--- src/rtl/sig_dump_reader.sv ---
// Signature dump reader: on a halt rising edge, walks [sig_start, sig_end) over an
// AXI4-Lite read master and streams the 32-bit words out in ascending address order.
//
// state | meaning
// IDLE  | waiting for the first halt rising edge after reset
// ADDR  | AR channel valid, holding the 64-bit aligned address until arready
// RESP  | rready high, waiting for the single outstanding R beat
// EMIT  | sig_valid high with the selected word until sig_ready
// FIN   | dump over, done (and maybe error) held until the next halt edge
module sig_dump_reader #(
    parameter int ADDR_W = 64,
    parameter int DATA_W = 64
) (
    input  logic              clk,
    input  logic              rst_n,
    input  logic              halt,
    input  logic [ADDR_W-1:0] sig_start,
    input  logic [ADDR_W-1:0] sig_end,
    output logic [ADDR_W-1:0] m_araddr,
    output logic              m_arvalid,
    input  logic              m_arready,
    input  logic [DATA_W-1:0] m_rdata,
    input  logic [1:0]        m_rresp,
    input  logic              m_rvalid,
    output logic              m_rready,
    output logic [31:0]       sig_word,
    output logic              sig_valid,
    input  logic              sig_ready,
    output logic              busy,
    output logic              done,
    output logic              error
);

    typedef enum logic [2:0] {IDLE, ADDR, RESP, EMIT, FIN} state_t;

    state_t            state;
    logic              halt_d;
    logic              halt_rise;
    logic [ADDR_W-1:0] addr;
    logic [ADDR_W-1:0] end_addr;
    logic [ADDR_W:0]   addr_nxt_wide;
    logic [ADDR_W-1:0] addr_nxt;
    logic              addr_more;

    assign halt_rise     = halt & ~halt_d;
    // One extra bit so an increment that wraps the address space never looks below end_addr.
    assign addr_nxt_wide = {1'b0, addr} + (ADDR_W+1)'(4);
    assign addr_nxt      = addr_nxt_wide[ADDR_W-1:0];
    assign addr_more     = addr_nxt_wide < {1'b0, end_addr};

    function automatic logic [ADDR_W-1:0] align8(input logic [ADDR_W-1:0] a);
        return {a[ADDR_W-1:3], 3'b000};
    endfunction

    always_ff @(posedge clk or negedge rst_n) begin
        if (!rst_n) begin
            state     <= IDLE;
            halt_d    <= 1'b0;
            addr      <= '0;
            end_addr  <= '0;
            m_araddr  <= '0;
            m_arvalid <= 1'b0;
            m_rready  <= 1'b0;
            sig_word  <= '0;
            sig_valid <= 1'b0;
            busy      <= 1'b0;
            done      <= 1'b0;
            error     <= 1'b0;
        end else begin
            halt_d <= halt;
            case (state)
                IDLE, FIN: begin
                    if (halt_rise) begin
                        addr     <= sig_start;
                        end_addr <= sig_end;
                        done     <= 1'b0;
                        error    <= 1'b0;
                        if (sig_start[1:0] != 2'b00 || sig_end[1:0] != 2'b00) begin
                            done  <= 1'b1;
                            error <= 1'b1;
                            state <= FIN;
                        end else if (sig_end <= sig_start) begin
                            done  <= 1'b1;
                            state <= FIN;
                        end else begin
                            m_araddr  <= align8(sig_start);
                            m_arvalid <= 1'b1;
                            busy      <= 1'b1;
                            state     <= ADDR;
                        end
                    end
                end
                ADDR: begin
                    if (m_arready) begin
                        m_arvalid <= 1'b0;
                        m_rready  <= 1'b1;
                        state     <= RESP;
                    end
                end
                RESP: begin
                    if (m_rvalid) begin
                        m_rready <= 1'b0;
                        if (m_rresp == 2'b00) begin
                            // Lower-addressed word lives in the upper half of the beat.
                            sig_word  <= addr[2] ? m_rdata[31:0] : m_rdata[63:32];
                            sig_valid <= 1'b1;
                            state     <= EMIT;
                        end else begin
                            error <= 1'b1;
                            done  <= 1'b1;
                            busy  <= 1'b0;
                            state <= FIN;
                        end
                    end
                end
                EMIT: begin
                    if (sig_ready) begin
                        sig_valid <= 1'b0;
                        addr      <= addr_nxt;
                        if (addr_more) begin
                            m_araddr  <= align8(addr_nxt);
                            m_arvalid <= 1'b1;
                            state     <= ADDR;
                        end else begin
                            busy  <= 1'b0;
                            done  <= 1'b1;
                            state <= FIN;
                        end
                    end
                end
                default: state <= IDLE;
            endcase
        end
    end

endmodule

--- config.mk ---
export PLATFORM = ihp-sg13g2
export DESIGN_NAME = sig_dump_reader
export DESIGN_NICKNAME = d
export VERILOG_FILES = /design/src/rtl/sig_dump_reader.sv
export SDC_FILE = /design/constraint.sdc
export NUM_CORES = 1
export LEC_CHECK = 0
export BUFFER_PORTS_ARGS = -buffer_cell sg13g2_buf_2
export CORE_MARGIN = 35
export CORE_UTILIZATION = 53
export DETAILED_ROUTE_END_ITERATION = 10
export HOLD_SLACK_MARGIN = 0.06
export PLACE_DENSITY = 0.82
export SLEW_MARGIN = 10
export SYNTH_ARGS = -nofsm -noshare
export SYNTH_HDL_FRONTEND = slang
export SYNTH_SLANG_ARGS = --single-unit
export TNS_END_PERCENT = 100
--- constraint.sdc ---
create_clock -name clk -period 2.5 [get_ports clk]
set_input_delay 0.375 -clock clk [delete_from_list [all_inputs] [get_ports clk]]
set_output_delay 0.375 -clock clk [all_outputs]
set_load 0.02 [all_outputs]
# Word-level counts from Yosys, hierarchy flattened
# Index checks and enable logic that the tools add are counted.
# word_totals
input_bits	200
ff_bits	234
out_inout_bits	102
wordCells	103
# op_classes
n_reduce_logical	23
bitwise_logic	2
n_eq_ne	14
addsub	1
mux	49
n_lt_le_gt_ge	2
# ops
cell	n
$mux W64	7
$pmux W64 S2	2
$add A64 B3 Y65 const B	1
$lt A65 B64 Y1	1
$le A64 B64 Y1	1
$mux W32	1
$mux W1	24
$mux W3	8
$ne A2 B2 Y1 const B	10
$pmux W3 S4	1
$reduce_and A4 Y1	3
$reduce_and A6 Y1	2
$reduce_bool A2 Y1	6
$pmux W1 S3	3
$reduce_and A3 Y1	3
$reduce_and A8 Y1	1
$reduce_and A7 Y1	1
$eq A3 B2 Y1 const B	2
$pmux W1 S2	3
$reduce_bool A3 Y1	2
$eq A3 B1 Y1 const B	1
$eq A3 B3 Y1 const B	1
$logic_not A3 Y1	1
$logic_not A2 Y1	1
5 further kinds	5

# Logic depth before layout (Yosys ltp)
# Gate-level depths: netlist of the first run.
# logic_depth
word_depth	5
mapped_depth	20
depth_no_buf	13

# Least setup slack after synthesis of the first run
# OpenSTA, ideal clock, no wires.
# synth_timing
kind	reg-to-reg
from	register addr[37]
to	register m_araddr[10]
synth_period_minus_slack_ns	2.591
arrival_time_ns	2.469
path_stages_with_launch	19
t_required_ns	2.378
setup_ns	0.122
slack_ns	-0.091
n_path_buf	5
path_cell_list	dfrbpq_1 buf_16 nand4_1 nor4_2 nand4_1 buf_2 nor2_2 nand3_1 mux2_2 nand2_1 a22oi_1 o21ai_1 buf_4 or2_1 nor2b_2 a221oi_1 buf_8 buf_16 mux2_1
# synth_via
elab_chain_len	4
# synth_lines
item	line	rtl
from (decl)	39	logic [ADDR_W-1:0] addr;
from (signal assigned)	74	addr <= sig_start;
from (signal assigned)	119	addr <= addr_nxt;
$add A64 B3 Y65	47	assign addr_nxt_wide = {1'b0, addr} + (ADDR_W+1)'(4);
$lt A65 B64 Y1	49	assign addr_more = addr_nxt_wide < {1'b0, end_addr};
$ne A2 B2 Y1 (no line)	--	
$reduce_and A6 Y1 (no line)	--	
to (signal assigned)	86	m_araddr <= align8(sig_start);
to (signal assigned)	121	m_araddr <= align8(addr_nxt);
to (decl)	19	output logic [ADDR_W-1:0] m_araddr,
# Every way passes these cells.
# A chain may end at the register's enable or synchronous reset.

# Worst setup path after layout of the first run
# layout_timing
from	register addr[4]
to	register m_araddr[46]
# layout_via
elab_chain_len	4
word_cells_on_any_way	7
classes_between	add/sub (1); order compare (1); eq/ne (1); mux (3); reduce/logical (1)
# layout_lines
item	line
$add A64 B3 Y65 *	47
$lt A65 B64 Y1 / $mux W64 (equally long branches)	49, 120
$ne A2 B2 Y1 (no line) / $mux W64 (equally long branches)	--
$reduce_and A6 Y1 (no line) / $pmux W64 S2 (equally long branches)	--
# Mark *: on every way between the ends. The rest lies on a longest branch, timed or not. The select of a mux whose other input is x is not followed.

==> flow_metrics.tcl, run 1 <==
set metrics [dict create \
    rsz0062_at_grt "true" \
    routedLengthmetal2_microns 44200 \
    grt-ovfl-total 0 \
    numCtsBuffers 38 \
    clk_path_buf_depth 3 \
    drt_pass1_iterations 5 \
    peakVddDrop_mv 13.5 \
    synth-seq-cells 231 \
    crit_family "buffers and inverters" \
    htree_num_levels 3 \
    clk_pin_slew_ns 0.03 \
    yosysTopAreaCell "dfrbpq_1" \
    drt-wirelength-per-cell_microns 31.7 \
    ant_nets 0 \
    critPathMaxStageDelay_ns 0.23 \
    worstPathCellList "buf_1, buf_1, and4_1, nand4_1, buf_4, nor4_1, buf_2, buf_1, mux2_1, a22oi_1, and4_1, o21ai_1, a21o_1, a221oi_1, buf_2, nor3_2, nor2b_2, a221oi_1, buf_2, buf_8, mux2_1" \
    drt_iter0_markers 1799 \
    fin_nets 3177 \
    grt_antenna_before_repair 0 \
    cp.arrival_ns 3.15 \
    synth_most_common_cell "o21ai_1" \
    initial_core_util_pct 54.2 \
    finalHoldViolCount 0 \
    syn_area_per_cell_sq_um 13.8 \
    cts-hold-fix-buffers 0 \
    drc 0 \
    timing.fmax_ghz 0.337 \
    grt_pass1_vias 18800 \
    drv_fanout 0 \
    avgViaCountPerCell 6.67 \
    period_minus_slack_ns 2.97 \
    multi_input_comb_area_sq_um 16800 \
    yosysWarningCount 1 \
    yosys.area.top_type_share_pct 36.1 \
    maxCapViolCount 0 \
    wl_metal4_microns 9160 \
    portBuffers 298 \
    cts_tree "built" \
    slowest_stage "a221oi_1" \
    num_rows 63 \
    crit_path_end_kind "register" \
    status "finished with violations" \
    area_growth_pct 23.9 \
    grt_use_total_pct 11.9 \
    wirelength_microns 94500 \
    leakagePower_nw 1470 \
    fill_cells 2795 \
    fin_skew_ns 0.0156 \
    final_core_util_pct 67.2 \
    crit_buf_inv 8 \
    violations "setup timing" \
    worstMarginPinSlew_ns 0.483 \
    relSlewSlack_pct 80.7 \
    grt_pass1_wl_microns 137000 \
    power_density_nw_per_um2 485 \
    dieArea_sq_um 98200 \
    yosys.cell_types.count 37 \
    dpl_worst_slack_ns -0.648 \
    required_ns 2.68 \
    post-route-worst-setup-slack_ns -0.469 \
    wl_metal3_microns 40900 \
    routabilityCongestion 0.560 \
    io_pins 302 \
    antenna_cells 0 \
    dp_hpwl_microns 77700 \
    hp-class "primary input to register" \
    setup_tns_ns -26.93 \
    grt_max_degree 9 \
    fin_crit_sh_pct 119 \
    final-setup-viol-count 67 \
    placeableCoreArea_sq_um 57800 \
    die_h_microns 313 \
    floorplan.die.width_microns 313 \
    seq_area_sq_um 11300 \
    cts.sinks 231 \
    ys.flop_type "dfrbpq_1" \
    route.vias.total 19900 \
    start_kind "register" \
    worstSetupPathType "register to register" \
    synth.area.top_cells "dfrbpq_1 (36%), o21ai_1 (8.1%), mux2_1 (5.4%)" \
    synth_cells 2281 \
    drv_slew 0 \
    synth_common_cells "o21ai_1 (281), dfrbpq_1 (231), buf_1 (210)" \
    cp_max_fo 8 \
    clock_latency_ns 0.30 \
    drive_gt1_share_pct 16.8 \
    yosysSeqAreaShare_pct 36.1 \
    netlist_area_sq_um 31400 \
    cts_root_buf "buf_8" \
    power_mw 18.9 \
    taps 0 \
]
repair_timing:
| action | 4_1_cts | 5_1_grt |
|---|---|---|
| pin swaps | 26 | 39 |
| endpoints found under the setup margin | 66 | 67 |
| setup buffers | 24 | 27 |
| gates resized for setup | 28 | 31 |
final cells by class:
class | instances | area share (%)
Inverter | 141 | 1.97
Clock inverter | 1 | 0.0140
Multi-Input combinational cell | 1624 | 43.3
Timing Repair Buffer | 938 | 21.3
Tie cell | 3 | 0.0560
Clock buffer | 41 | 4.28
Sequential cell | 231 | 29.1
path summary, 6_finish.rpt:
kind	start	end	slack [ns]	cells after the start
hold reg to reg	sig_word[5]	sig_word[5]	0.29	2
setup reg to reg	addr[4]	m_araddr[46]	-0.47	21
max in group asynchronous	rst_n	end_addr[33]	1.29	5
min in group asynchronous	rst_n	sig_word[26]	0.38	1
hold / removal	halt	halt_d	0.18	1
setup / recovery	addr[4]	m_araddr[46]	-0.47	21
worst register-to-register path, stage delays in order (launching register included):
cell and delay (ns):
dfrbpq_1 0.19, buf_1 0.07, buf_1 0.08, and4_1 0.22, nand4_1 0.15, buf_4 0.13, nor4_1 0.15, buf_2 0.14
buf_1 0.13, mux2_1 0.13, a22oi_1 0.08, and4_1 0.12, o21ai_1 0.08, a21o_1 0.12, a221oi_1 0.08, buf_2 0.12
nor3_2 0.10, nor2b_2 0.05, a221oi_1 0.23, buf_2 0.18, buf_8 0.11, mux2_1 0.16
flip-flops by register name, indices dropped and copies added (netlist names):
signal	flops
addr	64
end_addr	64
m_araddr	61
sig_word	32
state	3
busy	1
done	1
error	1
halt_d	1
m_arvalid	1
m_rready	1
sig_valid	1
logic make-up after synthesis:
group / count (synthesis) / share of synthesized area [%]
xor gates and xnor gates: 120 / 5.55
buffers and inverters: 425 / 10.8
DFF: 231 / 36.1
other: 1 / 0.0231
and+or+nand+nor: 845 / 24.5
AOI/OAI and AO/OA: 565 / 17.6
muxes: 94 / 5.44
through the flow:
stage | hold WS [ns] | cells | area, sq um
2_1_floorplan | 0.277 | 2283 | 31500
3_3_place_gp | 0.272 | 2895 | 36400
3_5_place_dp | 0.277 | 2895 | 36400
4_1_cts | 0.146 | 2961 | 38400
5_1_grt | 0.139 | 2979 | 38900
6_report | 0.179 | 2979 | 38900
where the power goes:
group / internal [mW] / switching (mW)
Sequential: 7.22 / 0.911
Combinational: 3.19 / 4.25
Clock: 2.12 / 1.17
layout by cell type (no fill, tap or decap), drive strengths merged, types with 80 or more instances in the layout:
master,synthesis,final
a22oi,80,80
nand2,198,198
o21ai,281,281
dfrbpq,231,231
buf,284,979
xnor2,87,87
nor2,118,118
inv,141,142
a21oi,148,148
mux2,94,94
layer usage:
metal	GRT usage [%]	share of wire, %	up-vias
Metal4	1.01	9.7	44
Metal5	0.0522	0.35	-
Metal1	-	-	9400
Metal2	29.0	47	9102
Metal3	18.6	43	1333
(Power assumes the default switching activity.)
==> run 2: changes to the inputs <==
--- a/config.mk
+++ b/config.mk
@@ -5,12 +5,12 @@
 export SDC_FILE = /design/constraint.sdc
 export NUM_CORES = 1
 export LEC_CHECK = 0
-export BUFFER_PORTS_ARGS = -buffer_cell sg13g2_buf_2
 export CORE_MARGIN = 35
-export CORE_UTILIZATION = 53
+export CORE_UTILIZATION = 58
 export DETAILED_ROUTE_END_ITERATION = 10
+export DONT_BUFFER_PORTS = 1
 export HOLD_SLACK_MARGIN = 0.06
-export PLACE_DENSITY = 0.82
+export PLACE_DENSITY = 0.81
 export SLEW_MARGIN = 10
 export SYNTH_ARGS = -nofsm -noshare
 export SYNTH_HDL_FRONTEND = slang
==> flow_metrics.tcl, run 2 (synthesized netlist as in run 1, its figures left out) <==
set metrics [dict create \
    status "finished with violations" \
    violations "setup timing" \
    crit_buf_inv 10 \
    clk_pin_slew_ns 0.02 \
    cts.sinks 231 \
    timing.fmax_ghz 0.332 \
    grt-ovfl-total 0 \
    final_core_util_pct 67.6 \
    placeableCoreArea_sq_um 52700 \
    critPathMaxStageDelay_ns 0.20 \
    worst_hold_slack_ns 0.112 \
    crit_path_end_kind "register" \
    fill_cells 2528 \
    layout_common_cells "buf_1 (445), o21ai_1 (281), dfrbpq_1 (228)" \
    clk_path_buf_depth 3 \
    die_h_microns 303 \
    routabilityCongestion 0.564 \
    maxCapViolCount 0 \
    cpMostUsedCell "buf_4" \
    initial_core_util_pct 59.5 \
    portBuffers 0 \
    grt_antenna_before_repair 0 \
    avgViaCountPerCell 7.16 \
    fin_nets 2802 \
    cp_max_fo 7 \
    setup_tns_ns -29.65 \
    taps 0 \
    start_kind "register" \
    drt-wirelength-per-cell_microns 34.3 \
    drc 0 \
    grt_max_degree 232 \
    cts_root_buf "buf_8" \
    leakagePower_nw 1310 \
    drv_fanout 0 \
    io_pins 302 \
    dp_cells 2479 \
    htree_num_levels 3 \
    ant_nets 0 \
    drt_pass1_iterations 5 \
    route.vias.total 18600 \
    cts_tree "built" \
    grt_use_total_pct 12.0 \
    drive_gt1_share_pct 7.53 \
    slowest_stage "dfrbpq_1" \
    grt_pass1_wl_microns 130000 \
    power_density_nw_per_um2 513 \
    worstMarginPinSlew_ns 0.485 \
    fin_skew_ns 0.0108 \
    rsz0062_at_grt "true" \
    floorplan.die.width_microns 303 \
    worstPathCellList "nand4_1, buf_4, nor4_2, buf_4, buf_1, buf_8, nand4_1, buf_4, xnor2_1, nor2_1, or3_1, buf_1, buf_1, nor3_1, a221oi_1, o21ai_1, nor3_2, nor2b_2, a221oi_1, buf_2, buf_4, buf_8, mux2_1" \
    cp.arrival_ns 3.18 \
    clock_latency_ns 0.30 \
    crit_family "buffers and inverters" \
    grt_pass1_vias 17200 \
    layout_commonest_cell "buf_1" \
    finalHoldViolCount 0 \
    power_mw 18.3 \
    numCtsBuffers 38 \
    dieArea_sq_um 91600 \
    antenna_cells 0 \
    period_minus_slack_ns 3.01 \
    drt_iter0_markers 1762 \
    num_rows 60 \
    fin_cells 2604 \
    area_growth_pct 13.5 \
    post-route-worst-setup-slack_ns -0.508 \
    fin_crit_sh_pct 120 \
    reg_top3 "addr (64), end_addr (64), m_araddr (61)" \
    relSlewSlack_pct 80.6 \
    required_ns 2.67 \
    drv_slew 0 \
    dp_hpwl_microns 71000 \
    wirelength_microns 89400 \
    peakVddDrop_mv 10.4 \
    worstSetupPathType "register to register" \
    hp-class "primary input to register" \
    final-setup-viol-count 67 \
]
-- run 2: metal layers --
metal / GRT usage, % / up-vias / part of all wire, % / routed length, microns
Metal1: - / 8642 / - / -
Metal5: 0 / - / 0.28 / 251
Metal4: 1.15 / 35 / 8.9 / 7940
Metal3: 19.0 / 1195 / 43 / 38800
Metal2: 29.0 / 8770 / 47 / 42400
-- run 2: timing repair --
| item | CTS | global route |
|---|---|---|
| gates cloned | 0 | 0 |
| pin swaps | 46 | 43 |
| setup buffers | 69 | 28 |
| setup endpoints to repair | 67 | 67 |
| hold buffers | 0 | 0 |
| gates resized for setup | 35 | 39 |
-- run 2: worst reg2reg max path, stage delays in order (launching register included) --
cell,delay (ns)
dfrbpq_1,0.20
nand4_1,0.12
buf_4,0.12
nor4_2,0.14
buf_4,0.14
buf_1,0.09
buf_8,0.08
nand4_1,0.13
buf_4,0.13
xnor2_1,0.11
nor2_1,0.09
or3_1,0.14
buf_1,0.08
buf_1,0.07
nor3_1,0.04
a221oi_1,0.15
o21ai_1,0.18
nor3_2,0.14
nor2b_2,0.05
a221oi_1,0.15
buf_2,0.14
buf_4,0.12
buf_8,0.09
mux2_1,0.16
-- run 2: final timing paths --
path,startpoint,to,slack (ns),cells after the start
min in group asynchronous,rst_n,sig_word[16],0.23,0
worst min register to register,addr[0],addr[0],0.31,2
worst min-delay path,halt,halt_d,0.11,0
max in group asynchronous,rst_n,end_addr[26],2.06,0
worst max-delay path,addr[9],m_araddr[9],-0.51,23
worst max register to register,addr[9],m_araddr[9],-0.51,23
-- run 2: power breakdown --
group / switching [mW] / internal [mW]
sequential: 1.43 / 7.23
combinational: 3.50 / 2.85
clock: 1.15 / 2.12
-- run 2: metrics by stage --
step / area (sq um) / worst slack, ns
3_3_place_gp: 32800 / -0.383
5_1_grt: 35600 / -0.675
6_report: 35600 / -0.508
2_1_floorplan: 31500 / -0.00244
3_5_place_dp: 32800 / -0.507
4_1_cts: 35200 / -0.352
-- run 2: area by class of cell --
type                    instances  area (sq um)  share of cell area, %
clock buffers                  41          1660                   4.67
clock inverters                 1          5.44                 0.0153
repair buffers                563          5020                   14.1
inverters                     141           767                   2.16
flip-flops and latches        231         11300                   31.8
multi-input cells            1624         16800                   47.2
tie cells                       3          21.8                 0.0612
==> run 3: changes to the inputs <==
--- a/config.mk
+++ b/config.mk
@@ -6,11 +6,11 @@
 export NUM_CORES = 1
 export LEC_CHECK = 0
 export CORE_MARGIN = 35
-export CORE_UTILIZATION = 58
+export CORE_UTILIZATION = 53
 export DETAILED_ROUTE_END_ITERATION = 10
 export DONT_BUFFER_PORTS = 1
 export HOLD_SLACK_MARGIN = 0.06
-export PLACE_DENSITY = 0.81
+export PLACE_DENSITY = 0.76
 export SLEW_MARGIN = 10
 export SYNTH_ARGS = -nofsm -noshare
 export SYNTH_HDL_FRONTEND = slang
==> flow_metrics.tcl, run 3 (synthesized netlist as in run 1, its figures left out) <==
set metrics [dict create \
    status "finished with violations" \
    violations "setup timing" \
    drv_fanout 0 \
    wirelength_microns 88300 \
    crit_path_start "addr[39]" \
    crit_cells 21 \
    drive_gt1_share_pct 7.17 \
    power_density_nw_per_um2 514 \
    finalHoldViolCount 0 \
    crit_family "simple AND/OR/NAND/NOR gates" \
    crit_path_end_kind "register" \
    start_kind "register" \
    reg_top3 "addr (64), end_addr (64), m_araddr (61)" \
    crit_end "m_araddr[34]" \
    antenna_cells 0 \
    clk_pin_slew_ns 0.02 \
    r2r-end "m_araddr[34]" \
    cts_tree "built" \
    numCtsBuffers 38 \
    fin_crit_sh_pct 120 \
    grt_pass1_wl_microns 127000 \
    dp_hpwl_microns 71700 \
    area_growth_pct 12.4 \
    dpl_worst_slack_ns -0.611 \
    hp-class "primary input to register" \
    crit_buf_inv 8 \
    clk_path_buf_depth 3 \
    grt_pass1_vias 16800 \
    worst_hold_slack_ns 0.173 \
    fin_cells 2579 \
    grt-ovfl-total 0 \
    clock_latency_ns 0.30 \
    route.vias.total 18100 \
    cpMostUsedCell "buf_2" \
    fin_nets 2777 \
    dieArea_sq_um 98200 \
    cts.sinks 231 \
    dp_cells 2483 \
    die_h_microns 313 \
    slowest_stage "and4_2" \
    r2r_cells 21 \
    io_pins 302 \
    relSlewSlack_pct 77.5 \
    ant_nets 0 \
    drv_slew 0 \
    worstPathCellList "nand4_1, buf_2, nor4_2, buf_2, buf_2, and4_2, mux2_1, mux2_1, nand4_1, nor4_2, nand4_1, a221oi_1, buf_2, nor3_2, nor2b_2, a221oi_1, buf_2, buf_16, buf_16, buf_16, o21ai_1" \
    placeableCoreArea_sq_um 57800 \
    drt_pass1_iterations 7 \
    cp.arrival_ns 3.18 \
    grt_antenna_before_repair 0 \
    post-route-worst-setup-slack_ns -0.502 \
    routabilityCongestion 0.570 \
    fin_skew_ns 0.0151 \
    r2r-start "addr[39]" \
    initial_core_util_pct 54.2 \
    drc 0 \
    htree_num_levels 3 \
    rrSetupSlack_ns -0.50 \
    drt_iter0_markers 1399 \
    num_rows 63 \
    grt_use_total_pct 11.2 \
    taps 0 \
    timing.fmax_ghz 0.333 \
    worstMarginPinSlew_ns 0.563 \
    min_from "sig_end[39]" \
    rsz0062_at_grt "true" \
    required_ns 2.67 \
    avgViaCountPerCell 7.00 \
    cts_root_buf "buf_8" \
    maxCapViolCount 0 \
    grt_max_degree 232 \
    layout_commonest_cell "buf_1" \
    final-setup-viol-count 66 \
    drt-wirelength-per-cell_microns 34.2 \
    period_minus_slack_ns 3.00 \
    worstSetupPathType "register to register" \
    critPathMaxStageDelay_ns 0.23 \
    cp_max_fo 8 \
    setup_tns_ns -29.39 \
    portBuffers 0 \
    layout_common_cells "buf_1 (428), o21ai_1 (281), dfrbpq_1 (227)" \
    floorplan.die.width_microns 313 \
    peakVddDrop_mv 11.4 \
    leakagePower_nw 1630 \
]
[run 3: cell types whose count changed in the layout (fill, tap and decap cells not counted), sizes merged]
cell / change
dlygate4sd3: +1
buf: -26
[run 3: repair_timing]
action,in CTS,in global routing
hold buffers,0,1
pin swaps,29,36
gates resized for setup,30,19
setup endpoints to repair,66,67
setup buffers,29,33
hold endpoints to repair,0,1
[run 3: metrics by stage]
stage          power, mW  utilization [%]  instance area [sq um]
6_report            18.1             61.0                  35300
3_3_place_gp        14.2             56.8                  32800
3_5_place_dp        14.4             56.8                  32800
5_1_grt             19.0             61.0                  35300
4_1_cts             17.8             60.4                  34900
2_1_floorplan       12.7                -                  31500
[run 3: cell type report]
class,count,area [sq um]
Fill cell,3019,22600
Timing Repair Buffer,538,4720
Clock inverter,1,5.44
Tie cell,3,21.8
Multi-Input combinational cell,1624,16800
Sequential cell,231,11300
Inverter,141,767
Clock buffer,41,1660
[run 3: where the power goes]
group	switching [mW]	total [mW]	internal (mW)
Clock	1.17	3.29	2.12
Sequential	1.39	8.62	7.23
Combinational	3.40	6.22	2.82
Total	5.96	18.1	12.2
[run 3: worst reg2reg max path, stage by stage, from the launching register on]
cell	delay (ns)
dfrbpq_1	0.18
nand4_1	0.11
buf_2	0.10
nor4_2	0.17
buf_2	0.14
buf_2	0.11
and4_2	0.23
mux2_1	0.15
mux2_1	0.13
nand4_1	0.14
nor4_2	0.23
nand4_1	0.19
a221oi_1	0.13
buf_2	0.12
nor3_2	0.05
nor2b_2	0.09
a221oi_1	0.12
buf_2	0.14
buf_16	0.10
buf_16	0.08
buf_16	0.08
o21ai_1	0.08
[run 3: layer usage]
layer / GRT usage, % / vias to the layer above / wire, microns
Metal3: 18.4 / 990 / 40000
Metal1: - / 8566 / -
Metal2: 26.5 / 8471 / 41600
Metal5: 0 / - / 153
Metal4: 0.665 / 28 / 6570
[run 3: worst min-delay path by stage]
stage	to	slack (ns)	cells past startpoint
5_1_grt	end_addr[41]	0.14	2
4_1_cts	halt_d	0.08	0
2_1_floorplan	addr[0]	0.28	2
6_report	end_addr[39]	0.17	2
3_3_place_gp	end_addr[2]	0.29	2
3_5_place_dp	end_addr[2]	0.30	2
